--- config.mk ---
export PLATFORM = ihp-sg13g2
export DESIGN_NAME = gyro_sample_sched
export DESIGN_NICKNAME = d
export VERILOG_FILES = /design/src/rtl/gyro_sample_sched.sv
export SDC_FILE = /design/constraint.sdc
export NUM_CORES = 1
export LEC_CHECK = 0
export BUFFER_PORTS_ARGS = -buffer_cell sg13g2_buf_4
export CORE_MARGIN = 20
export CORE_UTILIZATION = 35
export CTS_BUF_LIST = sg13g2_buf_4 sg13g2_buf_8
export DETAILED_ROUTE_END_ITERATION = 8
export PLACE_DENSITY_LB_ADDON = 0.25
export REMOVE_ABC_BUFFERS = 1
export SKIP_CTS_REPAIR_TIMING = 1
export SKIP_LAST_GASP = 1
export SYNTH_ARGS = -nofsm -noshare
export SYNTH_HDL_FRONTEND = slang
export SYNTH_SLANG_ARGS = --single-unit
--- constraint.sdc ---
create_clock -name clk_i -period 9.78 [get_ports clk_i]
set_clock_uncertainty 0.1 [all_clocks]
set_input_delay 0.978 -clock clk_i [delete_from_list [all_inputs] [get_ports clk_i]]
set_output_delay 0.978 -clock clk_i [all_outputs]
set_load 0.05 [all_outputs]
--- src/rtl/gyro_sample_sched.sv ---
// Gyro sampling controller: fixed-period tick, X/Y/Z reads over a req/ack handshake,
// zero-rate bias calibration and saturated bias-corrected rate outputs with a VALID strobe.
module gyro_sample_sched #(
  parameter int TICK_CYCLES = 50000,
  parameter int CAL_SAMPLES = 16
) (
  input  logic        clk_i,
  input  logic        rst_i,
  input  logic        cal_i,
  output logic        rd_req_o,
  output logic [1:0]  rd_addr_o,
  input  logic        rd_ack_i,
  input  logic [15:0] rd_data_i,
  output logic [15:0] dx_o,
  output logic [15:0] dy_o,
  output logic [15:0] dz_o,
  output logic        valid_o,
  output logic        cal_busy_o,
  output logic        overrun_o
);
  localparam int CW = $clog2(TICK_CYCLES);
  localparam int SH = $clog2(CAL_SAMPLES);
  localparam int AW = 16 + SH;
  localparam logic [CW-1:0] TICK_LAST = CW'(TICK_CYCLES - 1);
  localparam logic [SH-1:0] SET_LAST  = SH'(CAL_SAMPLES - 1);

  typedef enum logic [2:0] {S_IDLE, S_RDX, S_RDY, S_RDZ, S_UPD} state_t;

  state_t              state_q, state_d;
  logic [CW-1:0]       cnt_q;
  logic                tick, upd, consume, cap;
  logic [1:0]          cap_idx;
  logic                rd_req_q, rd_req_d;
  logic [1:0]          rd_addr_q, rd_addr_d;
  logic [2:0][15:0]    raw_q, bias_q, d_q, bias_new, d_sat;
  logic [2:0][16:0]    diff;
  logic [2:0][AW-1:0]  acc_q, acc_sum;
  logic [SH-1:0]       set_q;
  logic                pend_q, cal_busy_q, valid_q, overrun_q;

  assign tick    = (cnt_q == TICK_LAST);
  assign upd     = (state_q == S_UPD);
  // A pending or same-cycle CAL is taken only between sets, so an in-flight set finishes first.
  assign consume = (state_q == S_IDLE) && (pend_q || cal_i);

  always_ff @(posedge clk_i or posedge rst_i) begin
    if (rst_i) state_q <= S_IDLE;
    else       state_q <= state_d;
  end

  always_comb begin
    state_d = state_q;
    case (state_q)
      S_IDLE:  if (tick)     state_d = S_RDX;
      S_RDX:   if (rd_ack_i) state_d = S_RDY;
      S_RDY:   if (rd_ack_i) state_d = S_RDZ;
      S_RDZ:   if (rd_ack_i) state_d = S_UPD;
      S_UPD:                 state_d = S_IDLE;
      default:               state_d = S_IDLE;
    endcase
  end

  always_comb begin
    rd_req_d  = (state_d == S_RDX) || (state_d == S_RDY) || (state_d == S_RDZ);
    rd_addr_d = 2'd0;
    if (state_d == S_RDY) rd_addr_d = 2'd1;
    if (state_d == S_RDZ) rd_addr_d = 2'd2;
    cap       = 1'b0;
    cap_idx   = 2'd0;
    case (state_q)
      S_RDX: begin cap = rd_ack_i; cap_idx = 2'd0; end
      S_RDY: begin cap = rd_ack_i; cap_idx = 2'd1; end
      S_RDZ: begin cap = rd_ack_i; cap_idx = 2'd2; end
      default: ;
    endcase
  end

  // Accumulator is 16+SH wide, so its top 16 bits are exactly acc >>> SH.
  always_comb begin
    for (int i = 0; i < 3; i++) begin
      acc_sum[i]  = acc_q[i] + {{SH{raw_q[i][15]}}, raw_q[i]};
      bias_new[i] = acc_sum[i][AW-1:SH];
      diff[i]     = {raw_q[i][15], raw_q[i]} - {bias_q[i][15], bias_q[i]};
      if (diff[i][16] != diff[i][15])
        d_sat[i] = diff[i][16] ? 16'h8000 : 16'h7fff;
      else
        d_sat[i] = diff[i][15:0];
    end
  end

  always_ff @(posedge clk_i or posedge rst_i) begin
    if (rst_i) begin
      cnt_q      <= '0;
      rd_req_q   <= 1'b0;
      rd_addr_q  <= 2'd0;
      raw_q      <= '0;
      bias_q     <= '0;
      acc_q      <= '0;
      set_q      <= '0;
      d_q        <= '0;
      pend_q     <= 1'b0;
      cal_busy_q <= 1'b1;
      valid_q    <= 1'b0;
      overrun_q  <= 1'b0;
    end else begin
      cnt_q     <= tick ? '0 : cnt_q + 1'b1;
      rd_req_q  <= rd_req_d;
      rd_addr_q <= rd_addr_d;
      pend_q    <= consume ? 1'b0 : (pend_q | cal_i);
      if (tick && state_q != S_IDLE) overrun_q <= 1'b1;
      if (cap) raw_q[cap_idx] <= rd_data_i;
      valid_q <= upd && !cal_busy_q;
      if (upd && !cal_busy_q) d_q <= d_sat;
      if (consume) begin
        cal_busy_q <= 1'b1;
        acc_q      <= '0;
        set_q      <= '0;
        bias_q     <= '0;
      end else if (upd && cal_busy_q) begin
        if (set_q == SET_LAST) begin
          bias_q     <= bias_new;
          acc_q      <= '0;
          set_q      <= '0;
          cal_busy_q <= 1'b0;
        end else begin
          acc_q <= acc_sum;
          set_q <= set_q + 1'b1;
        end
      end
    end
  end

  assign rd_req_o   = rd_req_q;
  assign rd_addr_o  = rd_addr_q;
  assign dx_o       = d_q[0];
  assign dy_o       = d_q[1];
  assign dz_o       = d_q[2];
  assign valid_o    = valid_q;
  assign cal_busy_o = cal_busy_q;
  assign overrun_o  = overrun_q;
endmodule

==> results of run 1 <==
==> logic make-up (layout without fill, tap and decap cells) <==
family          count (synthesis)  after routing  synth area share
xor+xnor                      166            166            0.0891
mux                            52             52            0.0352
simple gates                  680            680             0.214
buf+inv                       318            329            0.0920
flops                         234            234             0.424
compound gates                393            393             0.146
==> layout by cell type (no fill, tap or decap), types with 30 or more instances in the layout <==
master,n
dfrbpq_1,234
nand2_1,201
o21ai_1,187
nor2_1,151
xnor2_1,116
buf_1,115
inv_1,99
a21oi_1,91
buf_4,73
nand2b_1,63
nor3_1,52
nor2b_1,51
xor2_1,50
a22oi_1,47
mux2_1,47
nand3_1,42
buf_8,41
a21o_1,36
a221oi_1,30
==> state kept, by name (all words and copies together) (netlist names) <==
signal	cells
set_q	4
cnt_q	16
dx_o	16
pend_q	1
state_q	3
rd_addr_o	2
dy_o	16
bias_q	48
valid_o	1
acc_q	60
overrun_o	1
raw_q	48
cal_busy_o	1
rd_req_o	1
dz_o	16
==> worst paths after layout <==
check | from | end | slack [ns]
min in group asynchronous | rst_i | acc_q[38]$_DFFE_PP0P_ | 0.96
min reg2reg | cnt_q[3]$_DFF_PP0_ | cnt_q[3]$_DFF_PP0_ | 0.18
max in group asynchronous | rst_i | raw_q[1]$_DFFE_PP0P_ | 7.35
max reg2reg | raw_q[17]$_DFFE_PP0P_ | acc_q[37]$_DFFE_PP0P_ | 7.08
min | cnt_q[3]$_DFF_PP0_ | cnt_q[3]$_DFF_PP0_ | 0.18
max | cal_i | bias_q[47]$_DFFE_PP0P_ | 6.88
==> final cells by class <==
class | instances | area (um2) | share of cell area
sequential | 234 | 11500 | 0.410
clock inverter | 3 | 21.8 | 0.000778
timing repair buffer | 188 | 1890 | 0.0677
inverter | 97 | 528 | 0.0189
multi-input combinational | 1291 | 13100 | 0.468
clock buffer | 41 | 967 | 0.0346
==> worst max-delay path: cells and delay by family <==
family	cells	cell delay [ns]
buffers and inverters	3	0.51
AND/OR/NAND/NOR	6	1.48
==> power by group <==
| group | switching, uW | total [uW] | internal (uW) |
|---|---|---|---|
| Combinational | 77.9 | 126 | 47.5 |
| Sequential | 13.9 | 1320 | 1310 |
| Clock | 255 | 569 | 311 |
| Total | 347 | 2010 | 1660 |
==> metrics by stage <==
step / instance area, um2 / power, uW
after detailed placement: 27000 / 1460
after floorplan: 25100 / 1430
after global placement: 27000 / 1460
after CTS: 28000 / 2020
after global routing: 28000 / 2070
final: 28000 / 2010
==> routing by layer <==
layer / up-vias / GRT usage / wire length, um
Metal5: - / 0 / 0
Metal4: 0 / 0 / 1040
Metal3: 180 / 0.114 / 24300
Metal2: 5583 / 0.169 / 29000
Metal1: 6292 / - / -
==> impl_metrics.env, run 1 <==
export IMPL_status="finished clean"
export IMPL_power_leakage_uw=3.09
export IMPL_worstMarginPinSlew_ns=0.542
export IMPL_worstSkewPairLatency_ns=0.29
export IMPL_worstPathArrival_ns=2.96
export IMPL_cp_slowest_stage_delay_ns=0.44
export IMPL_antenna_found_initial=0
export IMPL_syn_to_final_growth_pct=3.41
export IMPL_setup_slack_ns=6.88
export IMPL_synthFlopType="dfrbpq_1"
export IMPL_viasPerCell=6.50
export IMPL_maxSlewHeadroom=0.784
export IMPL_timing_setup_tns_ns=0
export IMPL_tritoncts="built"
export IMPL_wirelength_um=54300
export IMPL_yosysSeqAreaShare=0.424
export IMPL_ios=74
export IMPL_fill_cells=4862
export IMPL_numPortBuffers=73
export IMPL_nWellTaps=0
export IMPL_finalSetupViolations=0
export IMPL_placed_cells=1810
export IMPL_synth_area_per_cell_um2=14.7
export IMPL_post_dp_hpwl_um=42100
export IMPL_maxCapViolations=0
export IMPL_drc=0
export IMPL_firstDrtPassIters=4
export IMPL_cts_root_buf="buf_8"
export IMPL_min_period_ns=2.90
export IMPL_start_util=0.358
export IMPL_holdWs_ns=0.180
export IMPL_critPathKind="primary input to flip-flop"
export IMPL_hp_class="flip-flop to flip-flop"
export IMPL_start_kind="primary input"
export IMPL_clk_pin_slew_worst_paths_ns=0.03
export IMPL_grt_usage=0.0694
export IMPL_grt_max_degree=9
export IMPL_crit_slowest_cell="nand2_1"
export IMPL_grt_overflow_total=0
export IMPL_dr_first_iter_drc_count=616
export IMPL_die_h_um=318
export IMPL_place_congestion=0.501
export IMPL_ant_nets=0
export IMPL_synth_area_leaders="dfrbpq_1 (42%), o21ai_1 (6.3%), xnor2_1 (6.2%)"
export IMPL_synthTopCellsByCount="dfrbpq_1 (234), nand2_1 (201), o21ai_1 (187)"
export IMPL_clock_sinks=234
export IMPL_antenna_cells=0
export IMPL_yosysTopAreaCell="dfrbpq_1"
export IMPL_slew_viol_final=0
export IMPL_grt_pass1_wl_um=83700
export IMPL_layout_drive_gt1_share=0.0701
export IMPL_hold_violations=0
export IMPL_required_ns=9.84
export IMPL_whs_path_depth=1
export IMPL_netlist_area_um2=27100
export IMPL_worstRegToRegCells=11
export IMPL_fin_crit_sh=0.296
export IMPL_cts_made_buffers=39
export IMPL_yosysTopAreaCellShare=0.424
export IMPL_wire_per_inst_um=29.3
export IMPL_pre_cts_ws_ns=6.67
export IMPL_dieWidth_um=318
export IMPL_ir_drop_mv=1.40
export IMPL_crit_chain="buf_4, nor2_1, nand2b_1, nand2_1, nand2_1, buf_1, buf_1, or4_1, nand3_1"
export IMPL_synthesis_instances=1843
export IMPL_ys_ff_latch=234
export IMPL_cts_buffer_depth=3
export IMPL_ys_warn_count=1
export IMPL_rsz0062_at_grt="no"
export IMPL_grt_pass1_vias=12400
export IMPL_crit_fanout=8
export IMPL_rows=72
export IMPL_core_area_um2=75500
export IMPL_dieArea_um2=101000
export IMPL_timing_fmax_ghz=0.345
export IMPL_final_util=0.370
export IMPL_power_density_nw_per_um2=72.0
export IMPL_yosysMostFrequentCell="dfrbpq_1"
export IMPL_ys_types=37
export IMPL_route_vias_total=12100
export IMPL_h_tree_depth=3
export IMPL_end_kind="flip-flop"
export IMPL_drv_fanout=0
export IMPL_final_cells=1854
export IMPL_nets=1871
Note: power is estimated with default switching activity, not from simulation.
==> run 2: changes to the inputs <==
==> constraint.sdc (replaced) <==
create_clock -name clk_i -period 2.6 [get_ports clk_i]
set_clock_uncertainty 0.1 [all_clocks]
set_input_delay 0.26 -clock clk_i [delete_from_list [all_inputs] [get_ports clk_i]]
set_output_delay 0.26 -clock clk_i [all_outputs]
set_load 0.05 [all_outputs]
==> run 2 against run 1 <==
Hold slack got worse by 0.13 ns; via count rose by 1.2%; sequential cell count did not move; routed wire length fell by 0.19%; global-route usage fell by 0.098 points; non-clock buffer count rose by 33; clock-buffer cell count did not move; first-iteration DRC count fell by 17%; register-to-register slack got worse by 6.9 ns; clock power rose to 3.8 times the previous value; final cell count rose by 1.8%; worst setup slack got worse by 6.7 ns; largest cell class unchanged.
==> impl_metrics.env, run 2 (synthesis results as in run 1) <==
export IMPL_die_h_um=318
export IMPL_final_cells=1887
export IMPL_grt_max_degree=9
export IMPL_worstSkewPairLatency_ns=0.29
export IMPL_power_density_nw_per_um2=268
export IMPL_tritoncts="built"
export IMPL_nWellTaps=0
export IMPL_wire_per_inst_um=28.7
export IMPL_crit_fanout=6
export IMPL_post_dp_hpwl_um=42200
export IMPL_status="finished clean"
export IMPL_h_tree_depth=3
export IMPL_rsz0062_at_grt="no"
export IMPL_design_area_um2=28300
export IMPL_maxSlewHeadroom=0.787
export IMPL_grt_pass1_wl_um=83000
export IMPL_dpl_instance_area_um2=27300
export IMPL_switching_power_uw=1310
export IMPL_route_vias_total=12200
export IMPL_sequentialPowerShare=0.654
export IMPL_holdWs_ns=0.0491
export IMPL_largest_reg_flops=60
export IMPL_antenna_found_initial=0
export IMPL_ant_nets=0
export IMPL_p_clk_frac=0.283
export IMPL_end_kind="flip-flop"
export IMPL_layout_drive_gt1_share=0.0737
export IMPL_firstDrtPassIters=5
export IMPL_drv_fanout=0
export IMPL_min_period_ns=2.44
export IMPL_viasPerCell=6.47
export IMPL_dieWidth_um=318
export IMPL_timing_fmax_ghz=0.409
export IMPL_start_kind="flip-flop"
export IMPL_ios=74
export IMPL_worstPathArrival_ns=2.52
export IMPL_power_leakage_uw=3.07
export IMPL_start_util=0.358
export IMPL_cts_made_buffers=39
export IMPL_nets=1904
export IMPL_worstMarginPinSlew_ns=0.534
export IMPL_grt_usage=0.0684
export IMPL_p_int_uw=6270
export IMPL_place_congestion=0.500
export IMPL_largest_register="acc_q"
export IMPL_cts_root_buf="buf_8"
export IMPL_maxCapViolations=0
export IMPL_clock_sinks=234
export IMPL_core_area_um2=75500
export IMPL_clk_pin_slew_worst_paths_ns=0.03
export IMPL_hold_violations=0
export IMPL_final_cell_mix="dfrbpq_1 (234), nand2_1 (201), o21ai_1 (187)"
export IMPL_numPortBuffers=73
export IMPL_dieArea_um2=101000
export IMPL_p_sw_frac=0.173
export IMPL_final_common_cell="dfrbpq_1"
export IMPL_finalSetupViolations=0
export IMPL_rows=72
export IMPL_slew_viol_final=0
export IMPL_grt_pass1_vias=12400
export IMPL_fin_crit_sh=0.940
export IMPL_placed_cells=1843
export IMPL_wirelength_um=54200
export IMPL_top_regs="acc_q x60, bias_q x48, raw_q x48"
export IMPL_comb_power_share=0.063
export IMPL_dr_first_iter_drc_count=509
export IMPL_drc=0
export IMPL_critPathKind="flip-flop to flip-flop"
export IMPL_antenna_cells=0
export IMPL_required_ns=2.67
export IMPL_grt_overflow_total=0
export IMPL_syn_to_final_growth_pct=4.51
export IMPL_hp_class="primary input to flip-flop"
export IMPL_p_total_uw=7580
export IMPL_cts_buffer_depth=3
export IMPL_ir_drop_mv=11.8
[run 2: changes by cell type in the layout (fill, tap and decap cells not counted), sizes merged]
cell	previous run	this run
buf	229	262
[run 2: per-stage QoR]
step                      setup TNS, ns  worst slack (ns)   util
after detailed placement              0             0.189  0.361
after CTS                             0             0.168  0.374
final                                 0             0.157  0.374
after global routing                  0            0.0124  0.374
after floorplan                 -468.03             -1.93      -
after global placement                0             0.212  0.361
[run 2: path summary, 6_finish.rpt]
check | start | to | slack, ns | depth (start not counted)
worst min register to register | cnt_q[3]$_DFF_PP0_ | cnt_q[3]$_DFF_PP0_ | 0.18 | 1
worst min-delay path | rd_data_i[15] | raw_q[47]$_DFFE_PP0P_ | 0.05 | 3
worst max-delay path | raw_q[17]$_DFFE_PP0P_ | acc_q[37]$_DFFE_PP0P_ | 0.16 | 13
min in group asynchronous | rst_i | rd_req_o$_DFF_PP0_ | 0.29 | 2
max in group asynchronous | rst_i | bias_q[16]$_DFFE_PP0P_ | 1.41 | 6
worst max register to register | raw_q[17]$_DFFE_PP0P_ | acc_q[37]$_DFFE_PP0P_ | 0.16 | 13
[run 2: layer usage]
layer   vias up  GRT usage  routed length [um]
Metal1     6353          -                   -
Metal2     5679      0.162               28500
Metal4        4   0.000209                 803
Metal5        -          0                   8
Metal3      166      0.116               24900
[run 2: layout make-up]
cell class                      count  area, um2
Clock buffer                       41        967
Clock inverter                      3       21.8
Fill cell                        4834      47200
Inverter                           97        528
Multi-Input combinational cell   1291      13100
Sequential cell                   234      11500
Timing Repair Buffer              221       2190
[run 2: critical path: stages, from the launching register on]
cell and delay [ns]:
dfrbpq_1 0.22, or2_1 0.13, a221oi_1 0.23, o21ai_1 0.16
a221oi_1 0.16, buf_2 0.15, a221oi_1 0.07, o21ai_1 0.16
nand4_1 0.19, a22oi_1 0.11, buf_1 0.18, mux2_2 0.23
a21o_1 0.12, a21o_1 0.11
[run 2: power by group through the flow]
stage               combinational, uW  clock [uW]  sequential [uW]
floorplan                         317           0             5050
global placement                  475           0             5010
detailed placement                481           0             5010
CTS                               483        2180             4960
global route                      533        2310             4960
finish                            480        2140             4960
==> run 3: changes to the inputs <==
--- a/config.mk
+++ b/config.mk
@@ -6,6 +6,7 @@
 export NUM_CORES = 1
 export LEC_CHECK = 0
 export BUFFER_PORTS_ARGS = -buffer_cell sg13g2_buf_4
+export CORE_ASPECT_RATIO = 0.7
 export CORE_MARGIN = 20
 export CORE_UTILIZATION = 35
 export CTS_BUF_LIST = sg13g2_buf_4 sg13g2_buf_8
==> run 3 against run 2 <==
Fmax rose by 2.3%; utilization increased by 0.18 points; critical path type unchanged; combinational power is 1% higher; sequential share of layout area hardly changed; clock power barely moved; final cell count is essentially flat.
==> impl_metrics.env, run 3 (synthesis results as in run 1) <==
export IMPL_fin_crit_sh=0.919
export IMPL_grt_usage=0.0708
export IMPL_numPortBuffers=73
export IMPL_antenna_cells=0
export IMPL_holdWs_ns=0.0380
export IMPL_grt_pass1_wl_um=84900
export IMPL_firstDrtPassIters=4
export IMPL_startpoint="raw_q[16]$_DFFE_PP0P_"
export IMPL_syn_to_final_growth_pct=4.62
export IMPL_top_regs="acc_q x60, bias_q x48, raw_q x48"
export IMPL_antenna_found_initial=0
export IMPL_rows=60
export IMPL_ant_nets=0
export IMPL_clock_sinks=234
export IMPL_nWellTaps=0
export IMPL_crit_slowest_cell="a221oi_1"
export IMPL_drc=0
export IMPL_worstSkewPairLatency_ns=0.30
export IMPL_hold_violations=0
export IMPL_cts_root_buf="buf_8"
export IMPL_worstPathArrival_ns=2.46
export IMPL_cts_buffer_depth=3
export IMPL_nets=1907
export IMPL_grt_max_degree=9
export IMPL_grt_pass1_vias=12700
export IMPL_wirelength_um=55200
export IMPL_maxSlewHeadroom=0.743
export IMPL_final_common_cell="dfrbpq_1"
export IMPL_maxCapViolations=0
export IMPL_final_cells=1888
export IMPL_r2r_start="raw_q[16]$_DFFE_PP0P_"
export IMPL_status="finished clean"
export IMPL_viasPerCell=6.41
export IMPL_power_density_nw_per_um2=269
export IMPL_start_kind="flip-flop"
export IMPL_power_leakage_uw=3.05
export IMPL_crit_buf_inv=3
export IMPL_crit_chain="buf_1, nand2b_2, a221oi_1, buf_2, nor3_1, nand2b_1, a221oi_1, o21ai_1, o21ai_1, o21ai_1, a21oi_2, buf_2, a22oi_1"
export IMPL_drv_fanout=0
export IMPL_route_vias_total=12100
export IMPL_final_util=0.376
export IMPL_pre_cts_ws_ns=0.168
export IMPL_ir_drop_mv=10.7
export IMPL_hp_start="rd_data_i[15]"
export IMPL_largest_reg_flops=60
export IMPL_worstMarginPinSlew_ns=0.644
export IMPL_rsz0062_at_grt="no"
export IMPL_wire_per_inst_um=29.2
export IMPL_ios=74
export IMPL_placed_cells=1840
export IMPL_regToRegSetupSlack_ns=0.21
export IMPL_design_area_um2=28300
export IMPL_die_h_um=273
export IMPL_cp_top_family="compound AO/OA/AOI/OAI gates"
export IMPL_fill_cells=4800
export IMPL_post_dp_hpwl_um=43400
export IMPL_hp_class="primary input to flip-flop"
export IMPL_cp_slowest_stage_delay_ns=0.26
export IMPL_cts_made_buffers=39
export IMPL_setup_slack_ns=0.211
export IMPL_layout_drive_gt1_share=0.0805
export IMPL_tritoncts="built"
export IMPL_clk_pin_slew_worst_paths_ns=0.03
export IMPL_largest_register="acc_q"
export IMPL_h_tree_depth=3
export IMPL_final_cell_mix="dfrbpq_1 (234), nand2_1 (201), o21ai_1 (187)"
export IMPL_dieArea_um2=101000
export IMPL_dr_first_iter_drc_count=479
export IMPL_start_util=0.360
export IMPL_timing_fmax_ghz=0.419
export IMPL_dieWidth_um=372
export IMPL_critPathKind="flip-flop to flip-flop"
export IMPL_crit_fanout=8
export IMPL_core_area_um2=75200
export IMPL_min_period_ns=2.39
export IMPL_place_congestion=0.464
export IMPL_dpl_instance_area_um2=27300
export IMPL_grt_overflow_total=0
export IMPL_finalSetupViolations=0
export IMPL_required_ns=2.67
export IMPL_critical_path_most_common_cell="o21ai_1"
export IMPL_slew_viol_final=0
export IMPL_end_kind="flip-flop"
run 3: tightest hold or removal path, stage by stage:
cell	delay, ns
buf_4	0.07
nand2_1	0.03
o21ai_1	0.04
run 3: per-stage QoR:
step,power (uW),setup TNS [ns]
CTS,7630,0
global placement,5490,0
detailed placement,5490,0
floorplan,5370,-468.03
global route,7820,0
finish,7600,0
run 3: metal layers:
layer	track usage	share of wire	wire length [um]	vias up
Metal1	-	-	-	6365
Metal2	0.158	0.50	27400	5617
Metal3	0.128	0.49	27100	127
Metal4	0	0.011	626	0
Metal5	0	0	0	-
run 3: power breakdown:
group | internal [uW] | total (uW) | switching, uW
clock | 1170 | 2160 | 984
combinational | 186 | 485 | 299
sequential | 4910 | 4960 | 48.1
run 3: path summary, 6_finish.rpt:
path                                                to  cells past startpoint
worst max-delay path               dy_o[2]$_DFFE_PP0P_                     13
worst min-delay path             raw_q[31]$_DFFE_PP0P_                      3
worst max register to register     dy_o[2]$_DFFE_PP0P_                     13
worst min register to register      cnt_q[3]$_DFF_PP0_                      1
max in group asynchronous       cal_busy_o$_DFFE_PP1P_                      6
min in group asynchronous          cnt_q[13]$_DFF_PP0_                      2
run 3: area by class of cell:
| class | instances | area [um2] | share of cell area |
|---|---|---|---|
| sequential | 234 | 11500 | 0.405 |
| multi-input combinational | 1291 | 13100 | 0.463 |
| timing repair buffer | 224 | 2220 | 0.0786 |
| clock buffer | 41 | 967 | 0.0342 |
| inverter | 97 | 528 | 0.0187 |
| clock inverter | 1 | 18.1 | 0.000641 |
